===== config.mk =====
export PLATFORM = asap7
export DESIGN_NAME = yutorina_mem_stage
export DESIGN_NICKNAME = d
export VERILOG_FILES = /design/src/rtl/yutorina_mem_stage_pkg.sv /design/src/rtl/yutorina_mem_ctrl.sv /design/src/rtl/yutorina_mem_stage.sv
export SDC_FILE = /design/constraint.sdc
export NUM_CORES = 1
export LEC_CHECK = 0
export ABC_AREA = 1
export ABC_CLOCK_PERIOD_IN_PS = 670
export CORE_ASPECT_RATIO = 0.75
export CORE_UTILIZATION = 50
export CORNER = TC
export DETAILED_ROUTE_END_ITERATION = 6
export DONT_BUFFER_PORTS = 1
export HOLD_SLACK_MARGIN = 5.0
export PLACE_DENSITY = 0.74
export SLEW_MARGIN = 10
export SYNTH_ARGS = -nofsm -noshare
export SYNTH_HDL_FRONTEND = slang
export SYNTH_SLANG_ARGS = --single-unit
export TNS_END_PERCENT = 50

===== constraint.sdc =====
# times in ps, capacitances in fF
create_clock -name clk -period 670 [get_ports clk]
set_input_delay 33.5 -clock clk [delete_from_list [all_inputs] [get_ports clk]]
set_output_delay 33.5 -clock clk [all_outputs]
set_load 3 [all_outputs]

===== src/rtl/yutorina_mem_stage_pkg.sv =====
// Shared types and constants for the MEM stage: memory/exception/control opcodes,
// bus direction, FSM state encoding and the byte-lane extraction helper.
package yutorina_mem_stage_pkg;

   localparam int WORD_W     = 32;
   localparam int ADDR_W     = 30;
   localparam int BE_W       = 4;
   localparam int GPR_ADDR_W = 5;

   localparam logic ENABLE_   = 1'b0;
   localparam logic DISABLE_  = 1'b1;
   localparam logic BUS_READ  = 1'b1;
   localparam logic BUS_WRITE = 1'b0;

   typedef enum logic [2:0] {
      MEM_NONE = 3'd0,
      MEM_LDW  = 3'd1,
      MEM_STW  = 3'd2,
      MEM_LDB  = 3'd3,
      MEM_STB  = 3'd4
   } mem_op_t;

   typedef enum logic [2:0] {
      EXP_NONE       = 3'd0,
      EXP_EXT_INT    = 3'd1,
      EXP_UNDEF_INSN = 3'd2,
      EXP_OVERFLOW   = 3'd3,
      EXP_MISS_ALIGN = 3'd4
   } exp_code_t;

   typedef enum logic [1:0] {
      CTRL_NONE = 2'd0,
      CTRL_WRCR = 2'd1,
      CTRL_EXRT = 2'd2
   } ctrl_op_t;

   typedef enum logic [1:0] {
      MEM_ST_IDLE = 2'd0,
      MEM_ST_REQ  = 2'd1,
      MEM_ST_DONE = 2'd2
   } mem_state_t;

   typedef logic [BE_W-1:0]   byte_en_bus_t;
   typedef logic [ADDR_W-1:0] word_addr_bus_t;

   // Little-endian byte k of a word, sign-extended to a full word.
   function automatic logic [WORD_W-1:0] extract_byte(input logic [WORD_W-1:0] word,
                                                      input logic [1:0] k);
      logic [7:0] b;
      b = word[8*k +: 8];
      return {{(WORD_W-8){b[7]}}, b};
   endfunction

endpackage


===== src/rtl/yutorina_mem_ctrl.sv =====
// Bus master for the MEM stage: access decode, alignment check, req/ack FSM,
// bus output registers, byte lane select/replicate and the busy signal.
module yutorina_mem_ctrl
   import yutorina_mem_stage_pkg::*;
(
   input  logic                 clk,
   input  logic                 rst,
   input  logic                 stall,
   input  logic                 flush,
   input  logic                 ex_en_,
   input  mem_op_t              ex_mem_op,
   input  exp_code_t            ex_exp_code,
   input  logic [WORD_W-1:0]    ex_w_data,
   input  logic [WORD_W-1:0]    ex_out,
   input  logic [WORD_W-1:0]    bus_rd_data,
   input  logic                 bus_ack_,
   output logic                 busy,
   output logic                 complete,
   output logic                 discard,
   output logic                 is_idle,
   output logic                 aligned_access,
   output logic                 miss_align,
   output logic                 is_load,
   output logic                 is_store,
   output logic [WORD_W-1:0]    load_data,
   output logic                 bus_req_,
   output logic                 bus_rw,
   output word_addr_bus_t       bus_addr,
   output byte_en_bus_t         bus_be,
   output logic [WORD_W-1:0]    bus_wr_data
);

   mem_state_t        state;
   mem_state_t        next_state;
   logic [WORD_W-1:0] rd_latch;
   logic [WORD_W-1:0] rd_word;
   logic              flushed;
   logic              access;
   logic              word_op;
   logic              ack;
   logic              issue;

   // Decode the EX instruction, derive handshake events and select load data.
   always_comb begin
      access         = (ex_en_ == ENABLE_) && (ex_mem_op != MEM_NONE) &&
                       (ex_exp_code == EXP_NONE) && !flush;
      word_op        = (ex_mem_op == MEM_LDW) || (ex_mem_op == MEM_STW);
      is_load        = (ex_mem_op == MEM_LDW) || (ex_mem_op == MEM_LDB);
      is_store       = (ex_mem_op == MEM_STW) || (ex_mem_op == MEM_STB);
      miss_align     = access && word_op && (ex_out[1:0] != 2'b00);
      aligned_access = access && !miss_align;
      is_idle        = (state == MEM_ST_IDLE);
      issue          = is_idle && aligned_access && !stall;
      ack            = (state == MEM_ST_REQ) && (bus_ack_ == ENABLE_);
      busy           = (is_idle && aligned_access) || !is_idle;
      complete       = (ack && !stall) || ((state == MEM_ST_DONE) && !stall);
      discard        = flush || flushed;
      rd_word        = (state == MEM_ST_REQ) ? bus_rd_data : rd_latch;
      load_data      = (ex_mem_op == MEM_LDB) ? extract_byte(rd_word, ex_out[1:0]) : rd_word;
   end

   // Next-state logic: issue from IDLE, wait for ack in REQ, park in DONE while stalled.
   always_comb begin
      next_state = state;
      case (state)
         MEM_ST_IDLE: if (issue)  next_state = MEM_ST_REQ;
         MEM_ST_REQ:  if (ack)    next_state = stall ? MEM_ST_DONE : MEM_ST_IDLE;
         MEM_ST_DONE: if (!stall) next_state = MEM_ST_IDLE;
         default:                 next_state = MEM_ST_IDLE;
      endcase
   end

   // State register.
   always_ff @(posedge clk) begin
      if (rst) state <= MEM_ST_IDLE;
      else     state <= next_state;
   end

   // Bus registers are loaded at issue and held until the next issue; a flush seen while
   // the access is outstanding is remembered so the eventual result can be dropped.
   always_ff @(posedge clk) begin
      if (rst) begin
         bus_req_    <= DISABLE_;
         bus_rw      <= 1'b0;
         bus_addr    <= '0;
         bus_be      <= '0;
         bus_wr_data <= '0;
         rd_latch    <= '0;
         flushed     <= 1'b0;
      end else if (issue) begin
         bus_req_    <= ENABLE_;
         bus_rw      <= is_load ? BUS_READ : BUS_WRITE;
         bus_addr    <= ex_out[WORD_W-1:2];
         bus_be      <= word_op ? {BE_W{1'b1}} : (BE_W'(1) << ex_out[1:0]);
         bus_wr_data <= (ex_mem_op == MEM_STB) ? {4{ex_w_data[7:0]}} : ex_w_data;
         flushed     <= 1'b0;
      end else begin
         if (ack) begin
            bus_req_ <= DISABLE_;
            rd_latch <= bus_rd_data;
         end
         if (!is_idle && flush) flushed <= 1'b1;
      end
   end

endmodule


===== src/rtl/yutorina_mem_stage.sv =====
// MEM pipeline stage: wraps the bus master and owns the MEM/WB output registers,
// applying stall/flush gating and the misalignment exception.
module yutorina_mem_stage
   import yutorina_mem_stage_pkg::*;
(
   input  logic                   clk,
   input  logic                   rst,
   input  logic                   stall,
   input  logic                   flush,
   input  logic                   ex_en_,
   input  logic [GPR_ADDR_W-1:0]  ex_w_addr,
   input  logic [WORD_W-1:0]      ex_w_data,
   input  logic                   ex_gpr_we_,
   input  exp_code_t              ex_exp_code,
   input  mem_op_t                ex_mem_op,
   input  ctrl_op_t               ex_ctrl_op,
   input  logic [WORD_W-1:0]      ex_out,
   output logic                   mem_en_,
   output logic [GPR_ADDR_W-1:0]  mem_w_addr,
   output logic                   mem_gpr_we_,
   output exp_code_t              mem_exp_code,
   output ctrl_op_t               mem_ctrl_op,
   output logic [WORD_W-1:0]      mem_out,
   output logic                   busy,
   output logic                   bus_req_,
   output logic                   bus_rw,
   output word_addr_bus_t         bus_addr,
   output byte_en_bus_t           bus_be,
   output logic [WORD_W-1:0]      bus_wr_data,
   input  logic [WORD_W-1:0]      bus_rd_data,
   input  logic                   bus_ack_
);

   logic              complete;
   logic              discard;
   logic              is_idle;
   logic              aligned_access;
   logic              miss_align;
   logic              is_load;
   logic              is_store;
   logic [WORD_W-1:0] load_data;

   yutorina_mem_ctrl u_ctrl (
      .clk            (clk),
      .rst            (rst),
      .stall          (stall),
      .flush          (flush),
      .ex_en_         (ex_en_),
      .ex_mem_op      (ex_mem_op),
      .ex_exp_code    (ex_exp_code),
      .ex_w_data      (ex_w_data),
      .ex_out         (ex_out),
      .bus_rd_data    (bus_rd_data),
      .bus_ack_       (bus_ack_),
      .busy           (busy),
      .complete       (complete),
      .discard        (discard),
      .is_idle        (is_idle),
      .aligned_access (aligned_access),
      .miss_align     (miss_align),
      .is_load        (is_load),
      .is_store       (is_store),
      .load_data      (load_data),
      .bus_req_       (bus_req_),
      .bus_rw         (bus_rw),
      .bus_addr       (bus_addr),
      .bus_be         (bus_be),
      .bus_wr_data    (bus_wr_data)
   );

   // Output registers: bus completions write the access result, otherwise IDLE passes
   // the EX instruction through in one cycle; stalls and outstanding accesses hold.
   always_ff @(posedge clk) begin
      if (rst) begin
         mem_en_      <= DISABLE_;
         mem_w_addr   <= '0;
         mem_gpr_we_  <= DISABLE_;
         mem_exp_code <= EXP_NONE;
         mem_ctrl_op  <= CTRL_NONE;
         mem_out      <= '0;
      end else if (complete) begin
         mem_en_     <= discard ? DISABLE_ : ENABLE_;
         mem_gpr_we_ <= (discard || is_store) ? DISABLE_ : ex_gpr_we_;
         if (!discard) begin
            mem_w_addr   <= ex_w_addr;
            mem_exp_code <= ex_exp_code;
            mem_ctrl_op  <= ex_ctrl_op;
            mem_out      <= is_load ? load_data : ex_out;
         end
      end else if (is_idle && !stall) begin
         if ((ex_en_ == DISABLE_) || flush || aligned_access) begin
            mem_en_     <= DISABLE_;
            mem_gpr_we_ <= DISABLE_;
         end else begin
            mem_en_      <= ENABLE_;
            mem_w_addr   <= ex_w_addr;
            mem_ctrl_op  <= ex_ctrl_op;
            mem_out      <= ex_out;
            mem_exp_code <= miss_align ? EXP_MISS_ALIGN : ex_exp_code;
            mem_gpr_we_  <= miss_align ? DISABLE_ : ex_gpr_we_;
         end
      end
   end

endmodule


# Word level (Yosys, flattened, before mapping)
# Index checks and enable logic that the tools add are counted.
# classes
reduce_logical,36
n_eq_ne,11
bitwise_logic,3
mux,39
n_shift,2
# op_table
operator,count
2-to-1 mux 32 bit,8
indexed part select 32 x 6 -> 8 bit,1
2-to-1 mux 5 bit,4
2-to-1 mux 2 bit,8
2-to-1 mux 3 bit,5
logical AND 1 bit,13
2-to-1 mux 1 bit,12
logical OR 1 bit,9
== test 3 x 2 -> 1 bit (second input constant),2
inequality test 2 bit (second input constant),3
one-hot mux 2 bit (3 select lines),1
AND reduction 3 bit,2
nonzero test 2 bit,3
logical NOT 1 bit,4
2-to-1 mux 4 bit,1
inequality test 2 x 1 -> 1 bit (second input constant),2
<< shifter 1 x 2 -> 4 bit (first input constant),1
== test 3 x 1 -> 1 bit (second input constant),1
== test 3 bit (second input constant),1
logical NOT 3 bit,1
inverter 1 bit,3
nonzero test 3 bit,1
== test 2 x 1 -> 1 bit (second input constant),1
== test 2 bit (second input constant),1
other kinds (3),3
# totals
elab_cells,105
register_bits,147

# Logic depth before layout (Yosys ltp)
# Gate-level depths: netlist of the first run.
# depth
depth_word,12
ltp_mapped,11
depth_no_buf,9

# Hierarchy
# From an unflattened synthesis of the first run, not the netlist that was laid out.
# hier_totals
cells_unflattened,1212
hier_area_um2,144.881
# modules_own_cells
mod,area_each_um2,cells_each,n_inst
yutorina_mem_ctrl,101.010,821,1
yutorina_mem_stage,43.871,391,1

# Least setup slack after synthesis of the first run
# No wires, ideal clock.
# synth_timing
path_kind,reg2reg
start,register u_ctrl.state[0]
end,register mem_exp_code[0]
t_arrival_ps,295.3
stages_incl_launch_ff,11
path_buffers,2
synth_period_minus_slack_ps,316.3
t_required_ps,649.0
setup_ps,21.0
path_slack_ps,353.7
path_cell_list,DFFHQNx1 BUFx6f INVx4 NAND2x2 OAI21x1 INVx1 OAI21x1 AOI21x1 BUFx2 OAI21x1 AOI21x1
# synth_via
elab_chain_len,6
word_cells_on_any_way,13
# synth_rtl
element,line_no,rtl
start: declaration,yutorina_mem_ctrl.sv:33,mem_state_t state;
start signal: assignment,yutorina_mem_ctrl.sv:76,else state <= next_state;
== test 2 x 1 -> 1 bit,yutorina_mem_ctrl.sv:54,ack = (state == MEM_ST_REQ) && (bus_ack_ == ENABLE_);
logical AND 1 bit,yutorina_mem_ctrl.sv:54,
logical AND 1 bit,yutorina_mem_ctrl.sv:56,complete = (ack && !stall) || ((state == MEM_ST_DONE) && !stall);
logical OR 1 bit,yutorina_mem_ctrl.sv:56,
inequality test 2 bit (no line) / nonzero test 2 bit (equally long branches),n/a,
AND reduction 3 bit (no line),n/a,
end signal: assignment,yutorina_mem_stage.sv:86,mem_exp_code <= ex_exp_code;
end signal: assignment,yutorina_mem_stage.sv:99,mem_exp_code <= miss_align ? EXP_MISS_ALIGN : ex_exp_code;
end: declaration,yutorina_mem_stage.sv:21,"output exp_code_t mem_exp_code,"
# Several ways; a longest one is shown, not always the timed one.
# A chain may end at the register's enable or synchronous reset.

# Worst setup path in the final report of the first run
# layout_timing
start,register u_ctrl.state[1]
end,register mem_out[13]
# layout_via
elab_chain_len,7
word_cells_on_any_way,18
# layout_rtl
element,line_no,rtl
== test 2 x 1 -> 1 bit,"yutorina_mem_ctrl.sv:54, yutorina_mem_ctrl.sv:58",
2-to-1 mux 32 bit,yutorina_mem_ctrl.sv:58,rd_word = (state == MEM_ST_REQ) ? bus_rd_data : rd_latch;
indexed part select 32 x 6 -> 8 bit,yutorina_mem_stage_pkg.sv:50,b = word[8*k +: 8];
2-to-1 mux 32 bit,yutorina_mem_ctrl.sv:59,"load_data = (ex_mem_op == MEM_LDB) ? extract_byte(rd_word, ex_out[1:0]) : rd_word;"
2-to-1 mux 32 bit,yutorina_mem_stage.sv:88,mem_out <= is_load ? load_data : ex_out;
2-to-1 mux 32 bit,yutorina_mem_stage.sv:84,if (!discard) begin
2-to-1 mux 32 bit,yutorina_mem_stage.sv:81,end else if (complete) begin
end signal: assignment,yutorina_mem_stage.sv:88,
end signal: assignment,yutorina_mem_stage.sv:98,mem_out <= ex_out;
end: declaration,yutorina_mem_stage.sv:23,"output logic [WORD_W-1:0] mem_out,"
# Several ways; a longest one is shown, not always the timed one. The select of a mux whose other input is x is not followed.

==> reports/results.ini, run 1 <==
[critical_path]
setup.worst_path.start_class=register
cpPeakStageDelay_ps=110
critical_path_arrival_ps=591
maximum_net_fanout_on_the_critical_path=73
critical_path.slowest_cell=DFFHQNx1_ASAP7_75t_R
timing.reg2reg.worst_path_depth=9
critical_path_s_most_frequent_cell=OAI21x1_ASAP7_75t_R
worst-setup-path-type=register to register
required_ps=735
cp-end-kind=register
critical_path.cell_chain=INVx2, NAND2x1, OAI21x1, INVx1, OAI21x1, AOI21x1, BUFx6f, OAI21x1, AOI21x1

[pwr]
seqPwrFrac_pct=38.9
switching_power_uw=166
vdd_ir_drop_max_uv=2090
swShare_pct=23.8
share_clk_of_total_power_pct=47.3
p_leak_uw=0.143
power.combinational.fraction_pct=13.8
power-per-cell-area_nw_per_um2=4540
p_int_uw=529

[cells_and_area]
drive_gt1_share_pct=36.0
layout_common_cells=BUFx2_ASAP7_75t_R, INVx1_ASAP7_75t_R, DFFHQNx1_ASAP7_75t_R
area_growth_syn_to_layout_pct=27.6
fillerInstances=1089
layout_commonest_cell=BUFx2_ASAP7_75t_R
seq_area_um2=42.9
nets=1466
post-route-cell-area_um2=153
combined_area_of_the_multi_input_logic_cells_um2=63.3
antenna_cells_inserted=0

[detailed_routing]
drcViolationCount=0
detail_route.vias_per_cell=7.01
drt_first_iter_violations=186
wl_mm=3.29
routedWlPerCell_um=2.25
detail-route-antenna-nets=0
length_of_the_first_detailed_routing_pass_in_iterations=4
num_vias=10200

[placed_design]
gp_routability_congestion=0.590
placed_cell_area_um2=119
port-buffer-count=0
dp_hpwl_mm=2.04

[yosys]
syn-cell-area_um2=120
synth_top_cell_by_area=DFFHQNx1_ASAP7_75t_R
number_of_warnings_issued_by_yosys=1
synth_cell_type_count=26
mappedNetlistNets=1130
synth.area.top_cells=DFFHQNx1_ASAP7_75t_R, AOI21x1_ASAP7_75t_R, OAI21x1_ASAP7_75t_R
number_of_standard_cells_after_synthesis=1014
share_of_yosys_cell_area_claimed_by_the_top_area_cell_type_pct=35.7
synth.ff_latch_count=147
syn-mean-instance-area_um2=0.118
seq_area_frac_synth_pct=35.7

[clock_tree]
worst_skew_pair.late_latency_ps=85
cts.sink_count=147
tritoncts.num_buffers=17
cts_tree=built
ctsResizeCount=0
ctsHoldBuffers=220
cts.repair_timing.setup_buffer_count=0
cts.reportedPaths.clkPinSlew_ps=16
ctsRootBufferMaster=BUFx4_ASAP7_75t_R
ctsLongestPathBuffers=2
h-tree-depth=4

[sta]
unrepaired_setup_endpoints_after_global_routing=false
setup_viol_count_final=0
number_of_failing_hold_endpoints_at_the_final_stage=0
worst-slew-pin-transition_ps=290
final.period_utilization_pct=78.4
finalSetupTns_ps=0
clock_skews_ps=4.93
relSlewSlack_pct=9.37
final_report_max_slew_violation_count=0
fmax_mhz=1900
final_period_minus_worst_setup_slack_ps=526

[global_routing]
first_global_vias=8552
grt_pass1_wl_mm=4.53
grt_use_total_pct=11.8
globalRoute.totalOverflow=0
maximum_number_of_pins_on_one_net_before_global_route_repair=98

[die]
io_pins=229
die_area_um2=307
die_y_um=15.4
core_um2=236
die_w_um=19.9
start_util_pct=50.9
num_rows=49

[run]
maximum_capacitance_violations=0

[run_status]
run_status=finished clean

[hold_path]
whs_path_depth=3
hold_class=input port to register

path summary, 6_finish.rpt:
kind,start,end,slack (ps)
hold / removal,rst,mem_out[31],0.5
hold reg to reg,u_ctrl.bus_be[0],u_ctrl.bus_be[0],52
setup / recovery,u_ctrl.state[1],mem_out[13],144
setup reg to reg,u_ctrl.state[1],mem_out[13],144
cells by family after synthesis:
family          Yosys count  synth area share [%]
simple gates            181                  14.5
compound gates          422                  38.2
flops                   147                  35.7
buf+inv                 264                  11.6
synthesized netlist by cell type, drive strengths merged:
| cell type | count |
|---|---|
| AND2 | 3 |
| AND3 | 6 |
| AND4 | 1 |
| AO21 | 89 |
| AOI21 | 138 |
| AOI22 | 1 |
| BUF | 67 |
| DFFHQN | 147 |
| INV | 197 |
| NAND2 | 114 |
| NAND3 | 9 |
| NOR2 | 36 |
| NOR3 | 9 |
| OA21 | 56 |
| OA211 | 8 |
| OAI21 | 130 |
| OR3 | 2 |
| OR4 | 1 |
worst max-delay path: cells and delay by family (launching register included):
kind | cells | cell delay [ps]
DFF | 1 | 110
AOI/OAI and AO/OA | 5 | 139
and+or+nand+nor | 1 | 42
buffers and inverters | 3 | 154
metal layers:
metal,wire [um],up-vias,track usage (%)
M1,-,3920,-
M3,1450,846,19.2
M7,0,-,0
M2,1190,5300,29.2
M4,498,166,5.89
M6,0,0,0
M5,154,0,4.18
power groups by stage:
stage	clock network (uW)	logic, uW	registers [uW]
2_1_floorplan	0	55.1	279
3_3_place_gp	0	58.1	279
3_5_place_dp	0	58.4	279
4_1_cts	329	77.8	271
5_1_grt	338	99.3	271
6_report	329	95.8	271
state kept, by name, summed over array words and instances (netlist names):
name and count:
mem_out 32, u_ctrl.bus_req_ 1, u_ctrl.rd_latch 32, u_ctrl.flushed 1, mem_exp_code 3, u_ctrl.bus_addr 30, u_ctrl.state 2, u_ctrl.bus_be 4
u_ctrl.bus_rw 1, mem_w_addr 5, mem_en_ 1, mem_gpr_we_ 1, mem_ctrl_op 2, u_ctrl.bus_wr_data 32
layout make-up:
type | instances | area share [%]
repair buffers | 384 | 18.5
clock inverters | 4 | 0.238
flip-flops and latches | 147 | 28.0
well taps | 98 | 1.87
inverters | 197 | 5.71
clock buffers | 27 | 4.40
multi-input cells | 603 | 41.3
through the flow:
stage / hold WS, ps / std cells / setup WS, ps / util (%) / power [uW]
after CTS: -31.7 / 1308 / 164 / 60.3 / 678
after global routing: 4.27 / 1460 / 134 / 65.0 / 708
final: 0.476 / 1460 / 144 / 65.0 / 695
after floorplan: 38.2 / 1014 / 354 / - / 334
after global placement: 39.1 / 1057 / 180 / 50.5 / 337
after detailed placement: 39.6 / 1057 / 173 / 50.5 / 338
(Power assumes the default switching activity.)
==> run 2: changes to the inputs <==
- ABC_CLOCK_PERIOD_IN_PS: 670 -> 440
- PLACE_DENSITY: 0.74 -> 0.76
- clock period: 670 -> 440 ps (I/O delays scaled with it)
==> run 2 against run 1 <==
Clock-buffer cell count down 8; register-to-register slack got worse by 93 ps; global-route usage is 0.17 points lower; die area unchanged; clock power rose by 20%; wire length grew 1.8%; maximum frequency grew 35%; sequential cell count is the same; sequential share of layout area decreased by 0.79 points; combinational power grew 62%; setup slack worse by 93 ps; highest routed layer unchanged.
==> reports/results.ini, run 2 (synthesis results as in run 1) <==
[sta]
clock_skews_ps=5.42  ; was 4.93 ps
final_report_max_slew_violation_count=0  ; unchanged
setup_viol_count_final=0  ; unchanged
number_of_failing_hold_endpoints_at_the_final_stage=0  ; unchanged
finalSetupTns_ps=0  ; unchanged
final_period_minus_worst_setup_slack_ps=389  ; was 526 ps
relSlewSlack_pct=46.8  ; was 9.37%
worst-slew-pin-transition_ps=170  ; was 290 ps
unrepaired_setup_endpoints_after_global_routing=false  ; unchanged
fmax_mhz=2570  ; was 1900 MHz
final.period_utilization_pct=88.4  ; was 78.4%

[clock_tree]
ctsRootBufferMaster=BUFx4_ASAP7_75t_R  ; unchanged
tritoncts.num_buffers=17  ; unchanged
ctsResizeCount=0  ; unchanged
cts_tree=built  ; unchanged
ctsHoldBuffers=220  ; unchanged
cts.reportedPaths.clkPinSlew_ps=18  ; was 16 ps
ctsLongestPathBuffers=2  ; unchanged
cts.sink_count=147  ; unchanged
cts.repair_timing.setup_buffer_count=0  ; unchanged
h-tree-depth=4  ; unchanged
worst_skew_pair.late_latency_ps=85  ; about the same

[cells_and_area]
drive_gt1_share_pct=38.9  ; was 36.0%
antenna_cells_inserted=0  ; unchanged
layout_common_cells=BUFx2_ASAP7_75t_R, INVx1_ASAP7_75t_R, DFFHQNx1_ASAP7_75t_R  ; unchanged
nets=1531  ; was 1466
fillerInstances=1052  ; was 1089
layout_commonest_cell=BUFx2_ASAP7_75t_R  ; unchanged
area_growth_syn_to_layout_pct=31.3  ; was 27.6%
biggestRegsByFlops=mem_out x32, u_ctrl.bus_wr_data x32, u_ctrl.rd_latch x32  ; unchanged

[critical_path]
worst-setup-path-type=register to register  ; unchanged
maximum_net_fanout_on_the_critical_path=44  ; was 73
setup.worst_path.start_class=register  ; unchanged
rr_startpoint=u_ctrl.state[0]  ; was u_ctrl.state[1]
required_ps=511  ; was 735 ps
critical_path_arrival_ps=460  ; was 591 ps
cp-end-kind=register  ; unchanged
crit_path_start=u_ctrl.state[0]  ; was u_ctrl.state[1]
setup.reg_to_reg.worst_slack_ps=51  ; was 144 ps

[global_routing]
grt_use_total_pct=11.6  ; was 11.8%
first_global_vias=8615  ; was 8552
grt_pass1_wl_mm=4.49  ; was 4.53 mm
maximum_number_of_pins_on_one_net_before_global_route_repair=76  ; was 98
globalRoute.totalOverflow=0  ; unchanged

[die]
start_util_pct=50.9  ; unchanged
die_y_um=15.4  ; unchanged
io_pins=229  ; unchanged
die_w_um=19.9  ; unchanged
die_area_um2=307  ; unchanged
num_rows=49  ; unchanged
core_um2=236  ; unchanged

[detailed_routing]
m3RoutedLength_mm=1.54  ; was 1.45 mm
routedWlPerCell_um=2.19  ; was 2.25 um
drt_first_iter_violations=223  ; was 186
total_routed_wire_length_on_the_m2_layer_mm=1.19  ; about the same
drcViolationCount=0  ; unchanged
detail-route-antenna-nets=0  ; unchanged
wl_mm=3.35  ; was 3.29 mm
m4_length_um=475  ; was 498 um
detail_route.vias_per_cell=6.98  ; was 7.01
num_vias=10700  ; was 10.2k
length_of_the_first_detailed_routing_pass_in_iterations=4  ; unchanged

[run]
maximum_capacitance_violations=0  ; unchanged

[pwr]
post-layout-total-power_uw=963  ; was 695 uW
p_leak_uw=0.146  ; was 0.143 uW
power-per-cell-area_nw_per_um2=6110  ; was 4540 nW/um2
vdd_ir_drop_max_uv=2550  ; was 2090 uV

[placed_design]
port-buffer-count=0  ; unchanged
gp_routability_congestion=0.587  ; was 0.590
dp_hpwl_mm=2.06  ; was 2.04 mm

[run_status]
run_status=finished clean  ; unchanged

[hold_path]
hold_class=input port to register  ; unchanged
worst_hold_path_startpoint=bus_rd_data[14]  ; was rst

==> run 2: routing by layer <==
metal | GRT usage [%] | vias to the layer above | part of all wire, %
M7 | 0 | - | 0
M6 | 0 | 0 | 0
M5 | 4.13 | 0 | 4.3
M4 | 5.54 | 181 | 14
M3 | 19.6 | 890 | 46
M2 | 28.1 | 5530 | 35
M1 | - | 4051 | -
==> run 2: per-stage QoR <==
stage | setup WS (ps) | hold slack [ps] | area [um2] | std cells | utilization [%]
2_1_floorplan | 124 | 26.7 | 120 | 1014 | -
3_3_place_gp | 76.4 | 27.3 | 120 | 1066 | 50.8
3_5_place_dp | 71.7 | 27.4 | 120 | 1066 | 50.8
4_1_cts | 65.4 | -43.6 | 142 | 1318 | 60.3
5_1_grt | 41.6 | 5.41 | 158 | 1526 | 66.9
6_report | 51.1 | 7.26 | 158 | 1526 | 66.9
==> run 2: report_power, final <==
| part | switching (uW) | leakage, uW | internal (uW) |
|---|---|---|---|
| logic | 84.5 | 0.106 | 70.7 |
| registers | 3.32 | 0.0323 | 408 |
| clock network | 187 | 0.00775 | 209 |
| total | 275 | 0.146 | 688 |
==> run 2: worst max-delay path: stages (launching register included) <==
cell and delay [ps]:
DFFHQNx1_ASAP7_75t_R 74, BUFx3_ASAP7_75t_R 52, NOR2x2_ASAP7_75t_R 19, NAND2x1_ASAP7_75t_R 14
AOI21x1_ASAP7_75t_R 21, OAI21x1_ASAP7_75t_R 17, AOI21x1_ASAP7_75t_R 40, BUFx6f_ASAP7_75t_R 53
OAI21x1_ASAP7_75t_R 23, AOI21x1_ASAP7_75t_R 17, BUFx2_ASAP7_75t_R 24
==> run 2: path summary, 6_finish.rpt <==
check / to / cells after the start
min: mem_out[14] / 6
min reg2reg: u_ctrl.bus_be[0] / 1
max reg2reg: mem_ctrl_op[0] / 10
max: mem_ctrl_op[0] / 10
==> run 2: final cells by class <==
class                           count  area (um2)  area share (%)
Multi-Input combinational cell    603        63.3            40.1
Clock inverter                     13        2.19            1.39
Clock buffer                       19        4.01            2.54
Timing Repair Buffer              449        33.7            21.4
Sequential cell                   147        42.9            27.2
Inverter                          197        8.75            5.55
Tap cell                           98        2.86            1.81
==> run 3: changes to the inputs <==
- CORE_ASPECT_RATIO: 0.75 -> 0.6
==> run 3 against run 2 <==
Final cell count is 0.26% higher; largest cell class unchanged; critical endpoint is now mem_out[16]; critical path depth unchanged; die area is 0.45% higher; global-route usage is 0.47 points higher; sequential share of layout area is 0.070 points lower.
==> reports/results.ini, run 3 (synthesis results as in run 1) <==
[clock_tree]
ctsResizeCount=0  ; unchanged
cts_tree=built  ; unchanged
cts.reportedPaths.clkPinSlew_ps=17  ; was 18 ps
worst_skew_pair.late_latency_ps=87  ; was 85 ps
h-tree-depth=4  ; unchanged
cts.sink_count=147  ; unchanged
tritoncts.num_buffers=17  ; unchanged
ctsRootBufferMaster=BUFx4_ASAP7_75t_R  ; unchanged
ctsLongestPathBuffers=2  ; unchanged

[run_status]
run_status=finished clean  ; unchanged

[placed_design]
dp_hpwl_mm=2.16  ; was 2.06 mm
gp_routability_congestion=0.597  ; was 0.587
port-buffer-count=0  ; unchanged
placement_stage_worst_setup_slack_ps=61.2  ; was 71.7 ps
placed_cell_area_um2=120  ; about the same

[cells_and_area]
layout_common_cells=BUFx2_ASAP7_75t_R, INVx1_ASAP7_75t_R, DFFHQNx1_ASAP7_75t_R  ; unchanged
biggestRegsByFlops=mem_out x32, u_ctrl.bus_wr_data x32, u_ctrl.rd_latch x32  ; unchanged
antenna_cells_inserted=0  ; unchanged
layout_commonest_cell=BUFx2_ASAP7_75t_R  ; unchanged
seq_area_um2=42.9  ; unchanged
post-route-cell-area_um2=158  ; about the same
nets=1545  ; was 1531
combined_area_of_the_multi_input_logic_cells_um2=63.3  ; unchanged
fillerInstances=1066  ; was 1052
area_growth_syn_to_layout_pct=31.6  ; was 31.3%
drive_gt1_share_pct=39.5  ; was 38.9%

[critical_path]
worst-setup-path-type=register to register  ; unchanged
cp-end-kind=register  ; unchanged
critical_path.cell_chain=INVx2, NAND2x1, OAI21x1, INVx1, OAI21x1, AOI21x1, BUFx24, OAI21x1, AOI21x1, BUFx2  ; was BUFx3, NOR2x2, NAND2x1, AOI21x1, OAI21x1, AOI21x1, BUFx6f, OAI21x1, AOI21x1, BUFx2
critical_path_s_most_frequent_cell=OAI21x1_ASAP7_75t_R  ; was AOI21x1_ASAP7_75t_R
critical_path.n_buffers_inverters=4  ; was 3
cpLargestDelayFamily=compound AO/OA/AOI/OAI gates  ; was buffers and inverters
required_ps=513  ; was 511 ps
critical_path_arrival_ps=487  ; was 460 ps
setup.worst_path.start_class=register  ; unchanged
critical_path.slowest_cell=DFFHQNx1_ASAP7_75t_R  ; unchanged
cpPeakStageDelay_ps=88  ; was 74 ps
maximum_net_fanout_on_the_critical_path=48  ; was 44

[detailed_routing]
drt_first_iter_violations=201  ; was 223
m3RoutedLength_mm=1.55  ; was 1.54 mm
length_of_the_first_detailed_routing_pass_in_iterations=5  ; was 4
total_routed_wire_length_on_the_m2_layer_mm=1.24  ; was 1.19 mm
num_vias=10700  ; about the same
m4_length_um=528  ; was 475 um
routedWlPerCell_um=2.27  ; was 2.19 um
drcViolationCount=0  ; unchanged
detail-route-antenna-nets=0  ; unchanged
detail_route.vias_per_cell=6.98  ; about the same
highest-signal-layer=M5  ; unchanged
wl_mm=3.47  ; was 3.35 mm

[pwr]
p_leak_uw=0.148  ; was 0.146 uW
post-layout-total-power_uw=965  ; was 963 uW
vdd_ir_drop_max_uv=2350  ; was 2550 uV
power-per-cell-area_nw_per_um2=6110  ; about the same

[die]
die_y_um=14.0  ; was 15.4 um
core_um2=237  ; was 236 um2
num_rows=44  ; was 49
io_pins=229  ; unchanged
die_area_um2=308  ; was 307 um2
die_w_um=22.0  ; was 19.9 um
start_util_pct=50.7  ; was 50.9%

[sta]
final_period_minus_worst_setup_slack_ps=413  ; was 389 ps
relSlewSlack_pct=25.8  ; was 46.8%
finalSetupTns_ps=0  ; unchanged
setup_viol_count_final=0  ; unchanged
fmax_mhz=2420  ; was 2570 MHz
post-route-worst-setup-slack_ps=26.6  ; was 51.1 ps
worst-slew-pin-transition_ps=237  ; was 170 ps
unrepaired_setup_endpoints_after_global_routing=false  ; unchanged
clock_skews_ps=7.93  ; was 5.42 ps
final.period_utilization_pct=93.9  ; was 88.4%
number_of_failing_hold_endpoints_at_the_final_stage=0  ; unchanged
timing.hold.ws_ps=7.95  ; was 7.26 ps
final_report_max_slew_violation_count=0  ; unchanged

[global_routing]
grt_pass1_wl_mm=4.62  ; was 4.49 mm
globalRoute.totalOverflow=0  ; unchanged
first_global_vias=8561  ; was 8615
maximum_number_of_pins_on_one_net_before_global_route_repair=97  ; was 76
grt_use_total_pct=12.1  ; was 11.6%

[hold_path]
hold_class=input port to register  ; unchanged

[run]
maximum_capacitance_violations=0  ; unchanged

[run 3: cell count changes in the layout (fill, tap and decap cells not counted), moves of 2 or more]
cell / delta
BUFx4f_ASAP7_75t_R: +3
BUFx6f_ASAP7_75t_R: -2
BUFx2_ASAP7_75t_R: +18
BUFx3_ASAP7_75t_R: -4
BUFx10_ASAP7_75t_R: +2
CKINVDCx5p33_ASAP7_75t_R: -3
[run 3: worst paths after layout]
| check | endpoint | startpoint | slack, ps | cells after the start |
|---|---|---|---|---|
| max | mem_out[16] | u_ctrl.state[1] | 27 | 10 |
| min | u_ctrl.bus_wr_data[18] | ex_w_data[18] | 8 | 6 |
| max reg2reg | mem_out[16] | u_ctrl.state[1] | 27 | 10 |
| min reg2reg | u_ctrl.bus_be[0] | u_ctrl.bus_be[0] | 52 | 1 |
[run 3: worst reg2reg max path: cells and delay by family (launching register included)]
kind	cells	stage delay, ps
compound gates	5	165
buf+inv	4	123
simple gates	1	26
flops	1	88
[run 3: area by class of cell]
class                   count  area share, %
multi-input cells         603           40.0
flip-flops and latches    147           27.1
repair buffers            463           22.0
well taps                  88           1.62
clock inverters            10          0.923
inverters                 197           5.54
clock buffers              22           2.76
[run 3: where the power goes]
group          switching (uW)  internal, uW
Sequential               3.41           409
Combinational            85.2          72.3
Clock                     178           217
[run 3: layer usage]
layer  vias up  global-route usage (%)
M1        4079                       -
M2        5545                    29.9
M3         880                    19.7
M4         170                    5.94
M5           0                    4.13
M6           0                       0
M7           -                       0
[run 3: metrics by stage]
stage,std cells,utilization (%)
finish,1530,66.8
global route,1530,66.8
CTS,1304,59.8
detailed placement,1053,50.6
global placement,1053,50.6
floorplan,1014,-
[run 3: timing repair]
action / 4_1_cts / 5_1_grt
hold buffers: 219 / 226
endpoints found under the hold margin: 147 / 127
setup buffers: 0 / 0
